===== src/rtl/acc_apb_master_if.sv =====
// acc_apb_master_if: APB bus plus the source-word handshake used by acc_apb_master.
interface acc_apb_master_if;
   logic [12:0] PADDR;
   logic        PSEL;
   logic        PENABLE;
   logic        PWRITE;
   logic [31:0] PWDATA;
   logic [31:0] PRDATA;
   logic        PREADY;
   logic        PSLVERR;
   logic [31:0] src_data;
   logic        src_valid;
   logic        src_ready;
   modport master (
      output PADDR, PSEL, PENABLE, PWRITE, PWDATA, src_ready,
      input  PRDATA, PREADY, PSLVERR, src_data, src_valid
   );
   modport slave (
      input  PADDR, PSEL, PENABLE, PWRITE, PWDATA, src_ready,
      output PRDATA, PREADY, PSLVERR, src_data, src_valid
   );
endinterface


===== src/rtl/acc_apb_master.sv =====
// acc_apb_master: APB master sequencing enable, A/X matrix loads, a wait gap, result reads and disable.
module acc_apb_master #(
   parameter int A_WORDS  = 3,
   parameter int X_WORDS  = 196,
   parameter int R_NUM    = 784,
   parameter int WAIT_CYC = 100
) (
   input  logic             HCLK,
   input  logic             HRESET,
   input  logic             start,
   acc_apb_master_if.master bus,
   output logic [19:0]      res_data,
   output logic             res_valid,
   output logic             busy,
   output logic             done,
   output logic             err
);
   typedef enum logic [2:0] {IDLE, EN_ON, LOAD_A, LOAD_X, WAIT, READ, EN_OFF} state_t;
   typedef enum logic [1:0] {P_IDLE, P_SETUP, P_ACCESS} phase_t;
   // Successors skip any state whose parameter count is zero.
   localparam state_t AFTER_WAIT   = R_NUM    > 0 ? READ   : EN_OFF;
   localparam state_t AFTER_LOAD_X = WAIT_CYC > 0 ? WAIT   : AFTER_WAIT;
   localparam state_t AFTER_LOAD_A = X_WORDS  > 0 ? LOAD_X : AFTER_LOAD_X;
   localparam state_t AFTER_EN_ON  = A_WORDS  > 0 ? LOAD_A : AFTER_LOAD_A;
   state_t      state, state_n, nxt;
   phase_t      phase, phase_n;
   logic [15:0] cnt, cnt_n, lim;
   logic [12:0] paddr, paddr_n;
   logic [31:0] pwdata, pwdata_n;
   logic        pwrite, pwrite_n;
   logic [19:0] res_data_n;
   logic        res_valid_n, done_n, err_n, last, load, ready;
   assign lim = state == LOAD_A ? 16'(A_WORDS) : state == LOAD_X ? 16'(X_WORDS) :
                state == WAIT ? 16'(WAIT_CYC) : state == READ ? 16'(R_NUM) : 16'd1;
   assign nxt = state == EN_ON ? AFTER_EN_ON : state == LOAD_A ? AFTER_LOAD_A :
                state == LOAD_X ? AFTER_LOAD_X : state == WAIT ? AFTER_WAIT :
                state == READ ? EN_OFF : state == EN_OFF ? IDLE : EN_ON;
   assign last = cnt + 16'd1 == lim;
   assign load = state == LOAD_A || state == LOAD_X;
   assign busy = state != IDLE;
   assign bus.PSEL = phase != P_IDLE;
   assign bus.PENABLE = phase == P_ACCESS;
   assign bus.PADDR = paddr;
   assign bus.PWDATA = pwdata;
   assign bus.PWRITE = pwrite;
   assign bus.src_ready = ready;
   always_comb begin
      state_n = state;
      phase_n = phase;
      cnt_n = cnt;
      paddr_n = paddr;
      pwdata_n = pwdata;
      pwrite_n = pwrite;
      res_data_n = res_data;
      res_valid_n = 1'b0;
      done_n = 1'b0;
      err_n = err;
      ready = 1'b0;
      if (state == IDLE) begin
         if (start) begin
            state_n = EN_ON;
            err_n = 1'b0;
         end
      end else if (state == WAIT) begin
         cnt_n = last ? 16'd0 : cnt + 16'd1;
         state_n = last ? nxt : state;
      end else if (phase == P_SETUP) begin
         phase_n = P_ACCESS;
      end else if (phase == P_ACCESS) begin
         if (bus.PREADY) begin
            phase_n = P_IDLE;
            cnt_n = last ? 16'd0 : cnt + 16'd1;
            state_n = last ? nxt : state;
            err_n = err | bus.PSLVERR;
            done_n = state == EN_OFF;
            res_valid_n = state == READ;
            res_data_n = state == READ ? bus.PRDATA[19:0] : res_data;
         end
      end else if (!load || bus.src_valid) begin
         // Bus-idle phase: launch the next transfer; loads wait for a source word.
         phase_n = P_SETUP;
         ready = load;
         pwrite_n = state != READ;
         paddr_n = state == READ ? 13'({cnt + 16'd1, 2'b00}) : state == LOAD_A ? 13'd1 :
                   state == LOAD_X ? 13'd2 : 13'h1FFF;
         pwdata_n = load ? bus.src_data : state == EN_ON ? 32'd1 : 32'd0;
      end
   end
   always_ff @(posedge HCLK) begin
      if (HRESET) begin
         state <= IDLE;
         phase <= P_IDLE;
         cnt <= '0;
         paddr <= '0;
         pwdata <= '0;
         pwrite <= 1'b0;
         res_data <= '0;
         res_valid <= 1'b0;
         done <= 1'b0;
         err <= 1'b0;
      end else begin
         state <= state_n;
         phase <= phase_n;
         cnt <= cnt_n;
         paddr <= paddr_n;
         pwdata <= pwdata_n;
         pwrite <= pwrite_n;
         res_data <= res_data_n;
         res_valid <= res_valid_n;
         done <= done_n;
         err <= err_n;
      end
   end
endmodule


===== src/flat_wrapper.sv =====
// flat-port wrapper written by rule: the top's interface ports become plain ports
module acc_apb_master_flat 
#(
   parameter int A_WORDS  = 3,
   parameter int X_WORDS  = 196,
   parameter int R_NUM    = 784,
   parameter int WAIT_CYC = 100
)
  (HCLK, HRESET, start, res_data, res_valid, busy, done, err, bus_PADDR, bus_PSEL, bus_PENABLE, bus_PWRITE, bus_PWDATA, bus_src_ready, bus_PRDATA, bus_PREADY, bus_PSLVERR, bus_src_data, bus_src_valid);
  acc_apb_master_if bus_i ();
  input  logic HCLK;
  input  logic HRESET;
  input  logic start;
  output logic [19:0] res_data;
  output logic res_valid;
  output logic busy;
  output logic done;
  output logic err;
  output wire logic [$bits(bus_i.PADDR)-1:0] bus_PADDR;
  output wire logic [$bits(bus_i.PSEL)-1:0] bus_PSEL;
  output wire logic [$bits(bus_i.PENABLE)-1:0] bus_PENABLE;
  output wire logic [$bits(bus_i.PWRITE)-1:0] bus_PWRITE;
  output wire logic [$bits(bus_i.PWDATA)-1:0] bus_PWDATA;
  output wire logic [$bits(bus_i.src_ready)-1:0] bus_src_ready;
  input wire logic [$bits(bus_i.PRDATA)-1:0] bus_PRDATA;
  input wire logic [$bits(bus_i.PREADY)-1:0] bus_PREADY;
  input wire logic [$bits(bus_i.PSLVERR)-1:0] bus_PSLVERR;
  input wire logic [$bits(bus_i.src_data)-1:0] bus_src_data;
  input wire logic [$bits(bus_i.src_valid)-1:0] bus_src_valid;
  assign bus_PADDR = bus_i.PADDR;
  assign bus_PSEL = bus_i.PSEL;
  assign bus_PENABLE = bus_i.PENABLE;
  assign bus_PWRITE = bus_i.PWRITE;
  assign bus_PWDATA = bus_i.PWDATA;
  assign bus_src_ready = bus_i.src_ready;
  assign bus_i.PRDATA = bus_PRDATA;
  assign bus_i.PREADY = bus_PREADY;
  assign bus_i.PSLVERR = bus_PSLVERR;
  assign bus_i.src_data = bus_src_data;
  assign bus_i.src_valid = bus_src_valid;
  acc_apb_master #(.A_WORDS(A_WORDS), .X_WORDS(X_WORDS), .R_NUM(R_NUM), .WAIT_CYC(WAIT_CYC)) u_core (.HCLK(HCLK), .HRESET(HRESET), .start(start), .bus(bus_i), .res_data(res_data), .res_valid(res_valid), .busy(busy), .done(done), .err(err));
endmodule

===== config.mk =====
export PLATFORM = asap7
export DESIGN_NAME = acc_apb_master_flat
export DESIGN_NICKNAME = d
export VERILOG_FILES = /design/src/rtl/acc_apb_master_if.sv /design/src/rtl/acc_apb_master.sv /design/src/flat_wrapper.sv
export SDC_FILE = /design/constraint.sdc
export NUM_CORES = 1
export LEC_CHECK = 0
export ABC_AREA = 1
export BUFFER_PORTS_ARGS = -buffer_cell BUFx4_ASAP7_75t_R
export CAP_MARGIN = 20
export CELL_PAD_IN_SITES_DETAIL_PLACEMENT = 1
export CELL_PAD_IN_SITES_GLOBAL_PLACEMENT = 1
export CORE_UTILIZATION = 38
export CORNER = TC
export CTS_BUF_LIST = BUFx4_ASAP7_75t_R BUFx8_ASAP7_75t_R
export CTS_CLUSTER_SIZE = 28
export DETAILED_ROUTE_END_ITERATION = 16
export HOLD_SLACK_MARGIN = 10.0
export PLACE_DENSITY_LB_ADDON = 0.15
export REMOVE_ABC_BUFFERS = 1
export SYNTH_ARGS = -nofsm -noshare
export SYNTH_HDL_FRONTEND = slang
export SYNTH_SLANG_ARGS = --single-unit
export TNS_END_PERCENT = 30

===== constraint.sdc =====
# times in ps, capacitances in fF
create_clock -name HCLK -period 370 [get_ports HCLK]
set_clock_uncertainty 10 [all_clocks]
set_input_delay 74 -clock HCLK [delete_from_list [all_inputs] [get_ports HCLK]]
set_output_delay 74 -clock HCLK [all_outputs]
set_load 5 [all_outputs]

Word level (Yosys, flattened, before mapping)
Index checks and enable logic that the tools add are counted.

Reduce and logical (&&, ||, !) cells: 20. Equality and inequality tests: 16. Muxes and demuxes: 42. Bitwise operators: 6. $add $sub $neg: 1.

Operators by type and width (number): $mux 16 (8); $mux 13 (3); $mux 3 (12); $mux 32 (1); $add 16x1->16 const B (1); $eq 16x16->1 (1); $mux 1 (13); $reduce_and 4->1 (3); $reduce_bool 3->1 (4); $mux 10 (1); $reduce_and 5->1 (2); $reduce_bool 2->1 (5); $eq 3x3->1 const B (3); $mux 2 (4); $eq 3x2->1 const B (2); $ne 3x1->1 const B (2); $reduce_and 6->1 (1); $reduce_or 6->1 (1); $not 1->1 (5); $ne 2x1->1 const B (2); $ne 2x2->1 const B (2); $eq 3x1->1 const B (1); $logic_not 3->1 (1); $ne 3x3->1 const B (1); 5 further kinds (6).

Flip-flop bits (word level): 90.

Logic depth before layout (Yosys ltp)
Gate-level depths: netlist (run 1).

Word-level depth: 13. Gate-level depth with buffers: 14. Mapped depth without buffers: 13.

Worst setup path after synthesis (run 1)
OpenSTA, ideal clock, no wires.

Kind: reg2reg. Start: reg u_core.cnt[0]. End: reg u_core.cnt[1]. Path slack: 5.7 ps. Period minus slack after synthesis: 364.3 ps. Arrival time: 332.8 ps. Path buffers: 1. Required time: 338.5 ps. Stages on the path, launching flop included: 13. Library setup time: 21.5 ps. Path through: DFFHQNx1 -> NOR2x2 -> NAND2x2 -> NOR2x2 -> NAND2x2 -> XNOR2x2 -> NAND2x1 -> NOR2x1 -> NAND2x1 -> OA21x2 -> BUFx6f -> NAND2x1 -> AOI21x1.

Longest elaborated chain between the ends: 7.

RTL lines: from (decl) (line acc_apb_master.sv:27) `logic [15:0] cnt, cnt_n, lim;`; from (signal assigned) (line acc_apb_master.sv:104) `cnt <= cnt_n;`; $add 16x1->16 * (line acc_apb_master.sv:38, acc_apb_master.sv:65, acc_apb_master.sv:72); $eq 16x16->1 (line acc_apb_master.sv:38) `assign last = cnt + 16'd1 == lim;`; $mux 16 * (line acc_apb_master.sv:65, acc_apb_master.sv:72); $mux 16 (line acc_apb_master.sv:70) `if (bus.PREADY) begin`; $mux 16 (line acc_apb_master.sv:69) `end else if (phase == P_ACCESS) begin`; $mux 16 (line acc_apb_master.sv:67) `end else if (phase == P_SETUP) begin`; $mux 16 * (line acc_apb_master.sv:64) `end else if (state == WAIT) begin`.

Every way passes the cells marked *; elsewhere a longest branch is shown, timed or not. The select of a mux whose other input is x is not followed. A chain may end at the register's enable or synchronous reset.

Worst setup path in the final report (run 1)
Start: reg u_core.cnt[1]. End: reg u_core.cnt[2].

The elaborated chain is that of the path after synthesis.

==> summary.md, run 1 <==
| Metric | Value |
|---|---|
| Non-Filler Instances | 843 |
| Port bufs | 130 |
| Max stage delay on crit path | 70 ps |
| Total CTS buffers | 9 |
| Fraction of layout cells with a size suffix above 1 | 43.3% |
| Largest family of logic cells by synthesized area | compound AO/OA/AOI/OAI gates |
| Synth Warn # | 1 |
| Antenna diodes | 0 |
| Ys async rst share | 0% |
| Post-route ant nets | 0 |
| Tot GR Track Use | 8.26% |
| Startpoint types | register |
| Routed via count | 5261 |
| WL final | 1.68 mm |
| Sequential area share after synthesis | 37.3% |
| Compound-cell area share of the yosys netlist | 26.6% |
| Tightest Pin Transition | 146 ps |
| Clock sinks | 90 |
| Io pins | 143 |
| Slowest-stage cell, CP | DFFHQNx1 |
| Tcrit/Tclk final | 97.3% |
| CP Data Arrival Time | 400 ps |
| Initial core utilization | 38.5% |
| Cells along the critical path | NOR2x2 > NAND2x2 > NOR2x2 > NAND2x2 > XNOR2x2 > NAND2x1 > NOR2x1 > NAND2x1 > OA21x2 > NAND2x1 > AOI21x1 |
| Max-slew headroom | 54.4% |
| Cells after Synth | 577 |
| Chip width | 15.6 um |
| Worst-Skew Late Latency | 66 ps |
| Synth unique cells | 30 |
| CTS Root Cell | BUFx4 |
| Cell area after synthesis | 70.4 um^2 |
| Clk pin slew, worst setup/hold paths | 31 ps |
| Critical path required time | 410 ps |
| Via/cell ratio | 6.24 |
| XOR/XNOR share of the synthesized area | 2.51% |
| Ys flop type | DFFHQNx1 |
| HPWL after DPL | 1.25 mm |
| Most frequent cells in the layout | 138 x BUFx4, 108 x INVx1, 89 x DFFHQNx1 |
| Total power per unit cell area | 10400 nW/um^2 |
| Crit path capture type | register |
| Final-report hold violation count | 0 |
| Max Slew Vio Count | 0 |
| Most used cell, CP | NAND2x1 |
| Clock Path Buffers | 2 |
| # DRC | 0 |
| Critical path type | reg2reg |
| DIE AREA | 244 um^2 |
| Area delta synth->final | 28.8% |
| GPL Wtd Cong | 0.562 |
| Worst vdd ir | 3.65 mV |
| Buffers & Inverters on Critical Path | 0 |
| Synth Register Bits | 90 |
| CTS tree | done |
| Drt initial violations | 44 |
| First-pass GRT wire length | 2.60 mm |
| Mapped Avg Cell Area | 0.122 um^2 |
| LEAKAGE | 99.0 nW |
| Adder-cell area share of the yosys netlist | 0% |
| DP Cell Count | 805 |
| Crit-path leading delay family | simple AND/OR/NAND/NOR gates |
| Final setup viols | 0 |
| Fin nets | 808 |
| WL/cell | 2.00 um |
| Die Y | 15.6 um |
| Final min period | 360 ps |
| Max Cap Violations | 0 |
| Status | complete, no violations |
| Largest net degree at the start of global routing | 47 |
| Leading cell type in the layout, fill and taps excluded | BUFx4 |
| Vias in the first global route | 5197 |
| Max H-tree Level | 3 |
| Tot Pwr | 0.000943 W |
| Tightest Hold Check Type | in2reg |
| Std cell rows | 50 |
| Hold WS | 24.2 ps |
| Simple-gate share of the synthesized area | 23.3% |
| Fmax | 2780 MHz |
| CP max FO | 5 |
| Pre-antenna DRT Iters | 2 |
| Core footprint | 183 um^2 |
| GR Overflow Total | 0 |
[timing repair]
item	4_1_cts	5_1_grt
hold buffers	0	1
setup buffers	1	19
hold endpoints to repair	0	1
setup endpoints to repair	3	11
gates resized for setup	4	6
gates cloned	0	1
pin swaps	1	6
[through the flow]
step | setup slack, ps | cell area, um^2 | utilization [%] | TNS [ps]
5_1_grt | -1.48 | 90.7 | 49.6 | -2.52
3_3_place_gp | 7.07 | 86.7 | 47.4 | 0
4_1_cts | 0.217 | 88.6 | 48.4 | 0
3_5_place_dp | 1.59 | 86.7 | 47.4 | 0
6_report | 9.93 | 90.7 | 49.6 | 0
2_1_floorplan | -46.1 | 68.2 | - | -944
[Yosys cell counts, drive strengths merged, types with 3 or more instances]
| library cell | count | area, um^2 |
|---|---|---|
| INV | 114 | 5.13 |
| DFFHQN | 90 | 26.2 |
| NAND2 | 59 | 5.39 |
| OA21 | 56 | 5.72 |
| AND2 | 40 | 3.56 |
| NOR2 | 37 | 3.41 |
| AOI21 | 33 | 3.85 |
| AO22 | 32 | 4.20 |
| BUF | 28 | 2.19 |
| AO21 | 24 | 2.10 |
| OAI21 | 18 | 2.10 |
| NAND3 | 14 | 2.25 |
| XOR2 | 9 | 1.44 |
| AND3 | 6 | 0.525 |
| OR2 | 4 | 0.350 |
| AOI221 | 3 | 0.612 |
| NOR3 | 3 | 0.481 |
[cells by family (layout without fill, tap and decap cells)]
group	after synthesis	in the layout
buf+inv	142	307
xor+xnor	11	11
flops	90	90
simple gates	167	167
compound gates	167	168
[worst reg2reg max path, delay by kind of cell, from the launching register on]
kind / cells / stage delay (ps)
xor+xnor: 1 / 41
flops: 1 / 70
compound gates: 2 / 54
simple gates: 8 / 168
[metal layers]
layer | up-vias | global-route usage (%) | routed length (um)
M6 | 0 | 0 | 0
M4 | 86 | 2.21 | 91
M5 | 0 | 2.56 | 75
M3 | 185 | 16.6 | 799
M2 | 2837 | 18.8 | 718
M7 | - | 0 | 0
M1 | 2153 | - | -
[final timing paths]
| kind | from | endpoint | slack [ps] | cells past startpoint |
|---|---|---|---|---|
| setup / recovery | u_core.cnt[1] | u_core.cnt[2] | 10 | 11 |
| hold / removal | bus_PRDATA[2] | u_core.res_data[2] | 24 | 2 |
| setup reg to reg | u_core.cnt[1] | u_core.cnt[2] | 10 | 11 |
| hold reg to reg | u_core.bus.PADDR[3] | u_core.bus.PADDR[3] | 52 | 1 |
[final cells by class]
| type | count | area, um^2 |
|---|---|---|
| tap | 100 | 2.92 |
| sequential | 90 | 26.3 |
| clock buffer | 10 | 1.09 |
| fill | 1309 | 92.3 |
| inverter | 114 | 5.16 |
| multi-input combinational | 346 | 37.1 |
| timing repair buffer | 177 | 17.6 |
| clock inverter | 6 | 0.496 |
[flip-flops by register name, indices dropped and copies added, names as in the netlist]
| register | cells |
|---|---|
| u_core.bus.PWDATA | 32 |
| u_core.err | 1 |
| u_core.bus.PWRITE | 1 |
| u_core.res_valid | 1 |
| u_core.done | 1 |
| u_core.state | 3 |
| u_core.phase | 2 |
| u_core.cnt | 16 |
| u_core.res_data | 20 |
| u_core.bus.PADDR | 13 |
[report_power, final]
part	internal, W	total [W]	switching [W]
registers	0.000337	0.000350	0.0000129
clock network	0.0000603	0.000167	0.000106
logic	0.000179	0.000426	0.000247
Note: power is estimated with default switching activity, not from simulation.
==> inputs of run 2 (changes only) <==
PLACE_DENSITY_LB_ADDON = 0.12   (was 0.15)
==> run 2 against run 1 <==
  * Via count down 0.53%
  * Wire length decreased by 2.8%
  * Core utilization about the same
  * Non-clock buffer count decreased by 5
  * First-iteration DRC count up 48%
  * Maximum frequency is essentially flat
  * Die area stayed put
  * Sequential cell count stayed put
  * Combinational power about the same
  * Largest cell class unchanged
  * Highest routed layer unchanged
==> summary.md, run 2 (same netlist as run 1, synthesis figures left out) <==
| Metric | Value |
|---|---|
| Status | complete, no violations |
| Grt M4 use | 1.79% |
| Worst-Skew Late Latency | 66 ps |
| CP Data Arrival Time | 276 ps |
| CTS tree | done |
| Io pins | 143 |
| Port bufs | 130 |
| DIE AREA | 244 um^2 |
| Clock sinks | 90 |
| Largest net degree at the start of global routing | 28 |
| RSZ-0062 raised after global routing | yes |
| GR Overflow Total | 0 |
| Hold Path Sink | u_core.res_data[14] |
| WL final | 1.64 mm |
| Crit path capture type | output port |
| Critical path type | reg2out |
| Area delta synth->final | 28.8% |
| Fraction of layout cells with a size suffix above 1 | 43.1% |
| Fin util | 49.6% |
| Tightest Pin Transition | 148 ps |
| Via/cell ratio | 6.24 |
| RR Endpoint | u_core.cnt[7] |
| Clk pin slew, worst setup/hold paths | 32 ps |
| Worst R2R Start | u_core.cnt[1] |
| Fillers | 1262 |
| LEAKAGE | 98.2 nW |
| Tcrit/Tclk final | 97.2% |
| M3 usage | 15.7% |
| Clock Path Buffers | 2 |
| Fmax | 2780 MHz |
| Core footprint | 183 um^2 |
| HPWL after DPL | 1.25 mm |
| R2R Setup Slk | 13 ps |
| Critical path required time | 286 ps |
| Max FFs per register | 32 |
| Total CTS buffers | 9 |
| # DRC | 0 |
| Path depth of the worst reg2reg path | 10 |
| Tightest Hold Check Type | in2reg |
| First-pass GRT wire length | 2.57 mm |
| Pre-antenna DRT Iters | 2 |
| Max-slew headroom | 53.7% |
| Drt initial violations | 65 |
| Final min period | 360 ps |
| Std cell rows | 50 |
| Fin nets | 803 |
| Final setup viols | 0 |
| Worst vdd ir | 3.39 mV |
| Leading cell type in the layout, fill and taps excluded | BUFx4 |
| Hold path cells | 2 |
| CP max FO | 11 |
| GRT Max-Usage Layer | M2 |
| Final-report hold violation count | 0 |
| Tot GR Track Use | 8.15% |
| Vias in the first global route | 5144 |
| WL/cell | 1.95 um |
| Routed via count | 5233 |
| GPL Wtd Cong | 0.554 |
| Post-route ant nets | 0 |
| Initial core utilization | 38.5% |
| Max Cap Violations | 0 |
| Startpoint types | register |
| Total power per unit cell area | 10400 nW/um^2 |
| Hold path start | bus_PRDATA[14] |
| CTS Root Cell | BUFx4 |
| Die Y | 15.6 um |
| Max Slew Vio Count | 0 |
| Most frequent cells in the layout | 138 x BUFx4, 106 x INVx1, 89 x DFFHQNx1 |
| Chip width | 15.6 um |
| Antenna diodes | 0 |
| Hold WS | 21.9 ps |
| Grt M2 use | 19.2% |
| Max H-tree Level | 3 |
[run 2: how the worst max path moves through the flow]
stage | from | to | slack (ps) | cells past startpoint
after floorplan | u_core.phase[0] | u_core.bus.PADDR[10] | -46 | 9
after global placement | u_core.state[0] | u_core.cnt[0] | 3 | 8
after detailed placement | u_core.state[0] | u_core.cnt[0] | -1 | 8
after CTS | u_core.cnt[4] | u_core.cnt[7] | 0.1 | 10
after global routing | u_core.cnt[1] | u_core.cnt[2] | -3 | 10
final | u_core.state[1] | bus_src_ready | 10 | 6
[run 2: what timing repair did]
action | in CTS | in global routing
setup buffers | 2 | 10
pin swaps | 1 | 11
gates cloned | 0 | 1
hold buffers | 0 | 0
resized for setup | 5 | 4
endpoints found under the hold margin | 0 | 0
setup endpoints to repair | 9 | 11
[run 2: critical path, stage by stage (launching register included)]
cell      delay [ps]
DFFHQNx1          57
BUFx6f            27
AND2x2            26
NOR2x1            11
AND2x2            24
AND3x4            35
BUFx6f            25
[run 2: area by class of cell]
type | count | area [um^2] | share of cell area, %
inverter | 114 | 5.18 | 5.71
sequential | 90 | 26.3 | 29.0
clock buffer | 9 | 0.919 | 1.01
clock inverter | 7 | 1.04 | 1.14
tap | 100 | 2.92 | 3.22
timing repair buffer | 172 | 17.3 | 19.1
multi-input combinational | 346 | 37.0 | 40.9
[run 2: stage by stage]
step	std cells	worst slack (ps)	instance area, um^2	power (W)	TNS (ps)
after CTS	827	0.137	89.6	0.000945	0
after floorplan	549	-46.1	68.2	0.000655	-944
after detailed placement	809	-1.40	87.3	0.000782	-1.40
after global routing	838	-2.65	90.7	0.000979	-8.75
after global placement	809	3.43	87.3	0.000781	0
final	838	10.2	90.7	0.000940	0
[run 2: power breakdown]
part | internal [W] | total (W) | switching, W
registers | 0.000337 | 0.000351 | 0.0000131
logic | 0.000181 | 0.000427 | 0.000245
clock network | 0.0000541 | 0.000163 | 0.000109
total | 0.000573 | 0.000940 | 0.000368
[run 2: per-layer routing]
metal / vias up / part of all wire [%] / wire length (um)
M7: - / 0 / 0
M6: 0 / 0 / 0
M5: 0 / 5.4 / 89
M4: 89 / 5.4 / 88
M3: 195 / 45 / 744
M2: 2806 / 44 / 713
M1: 2143 / - / -
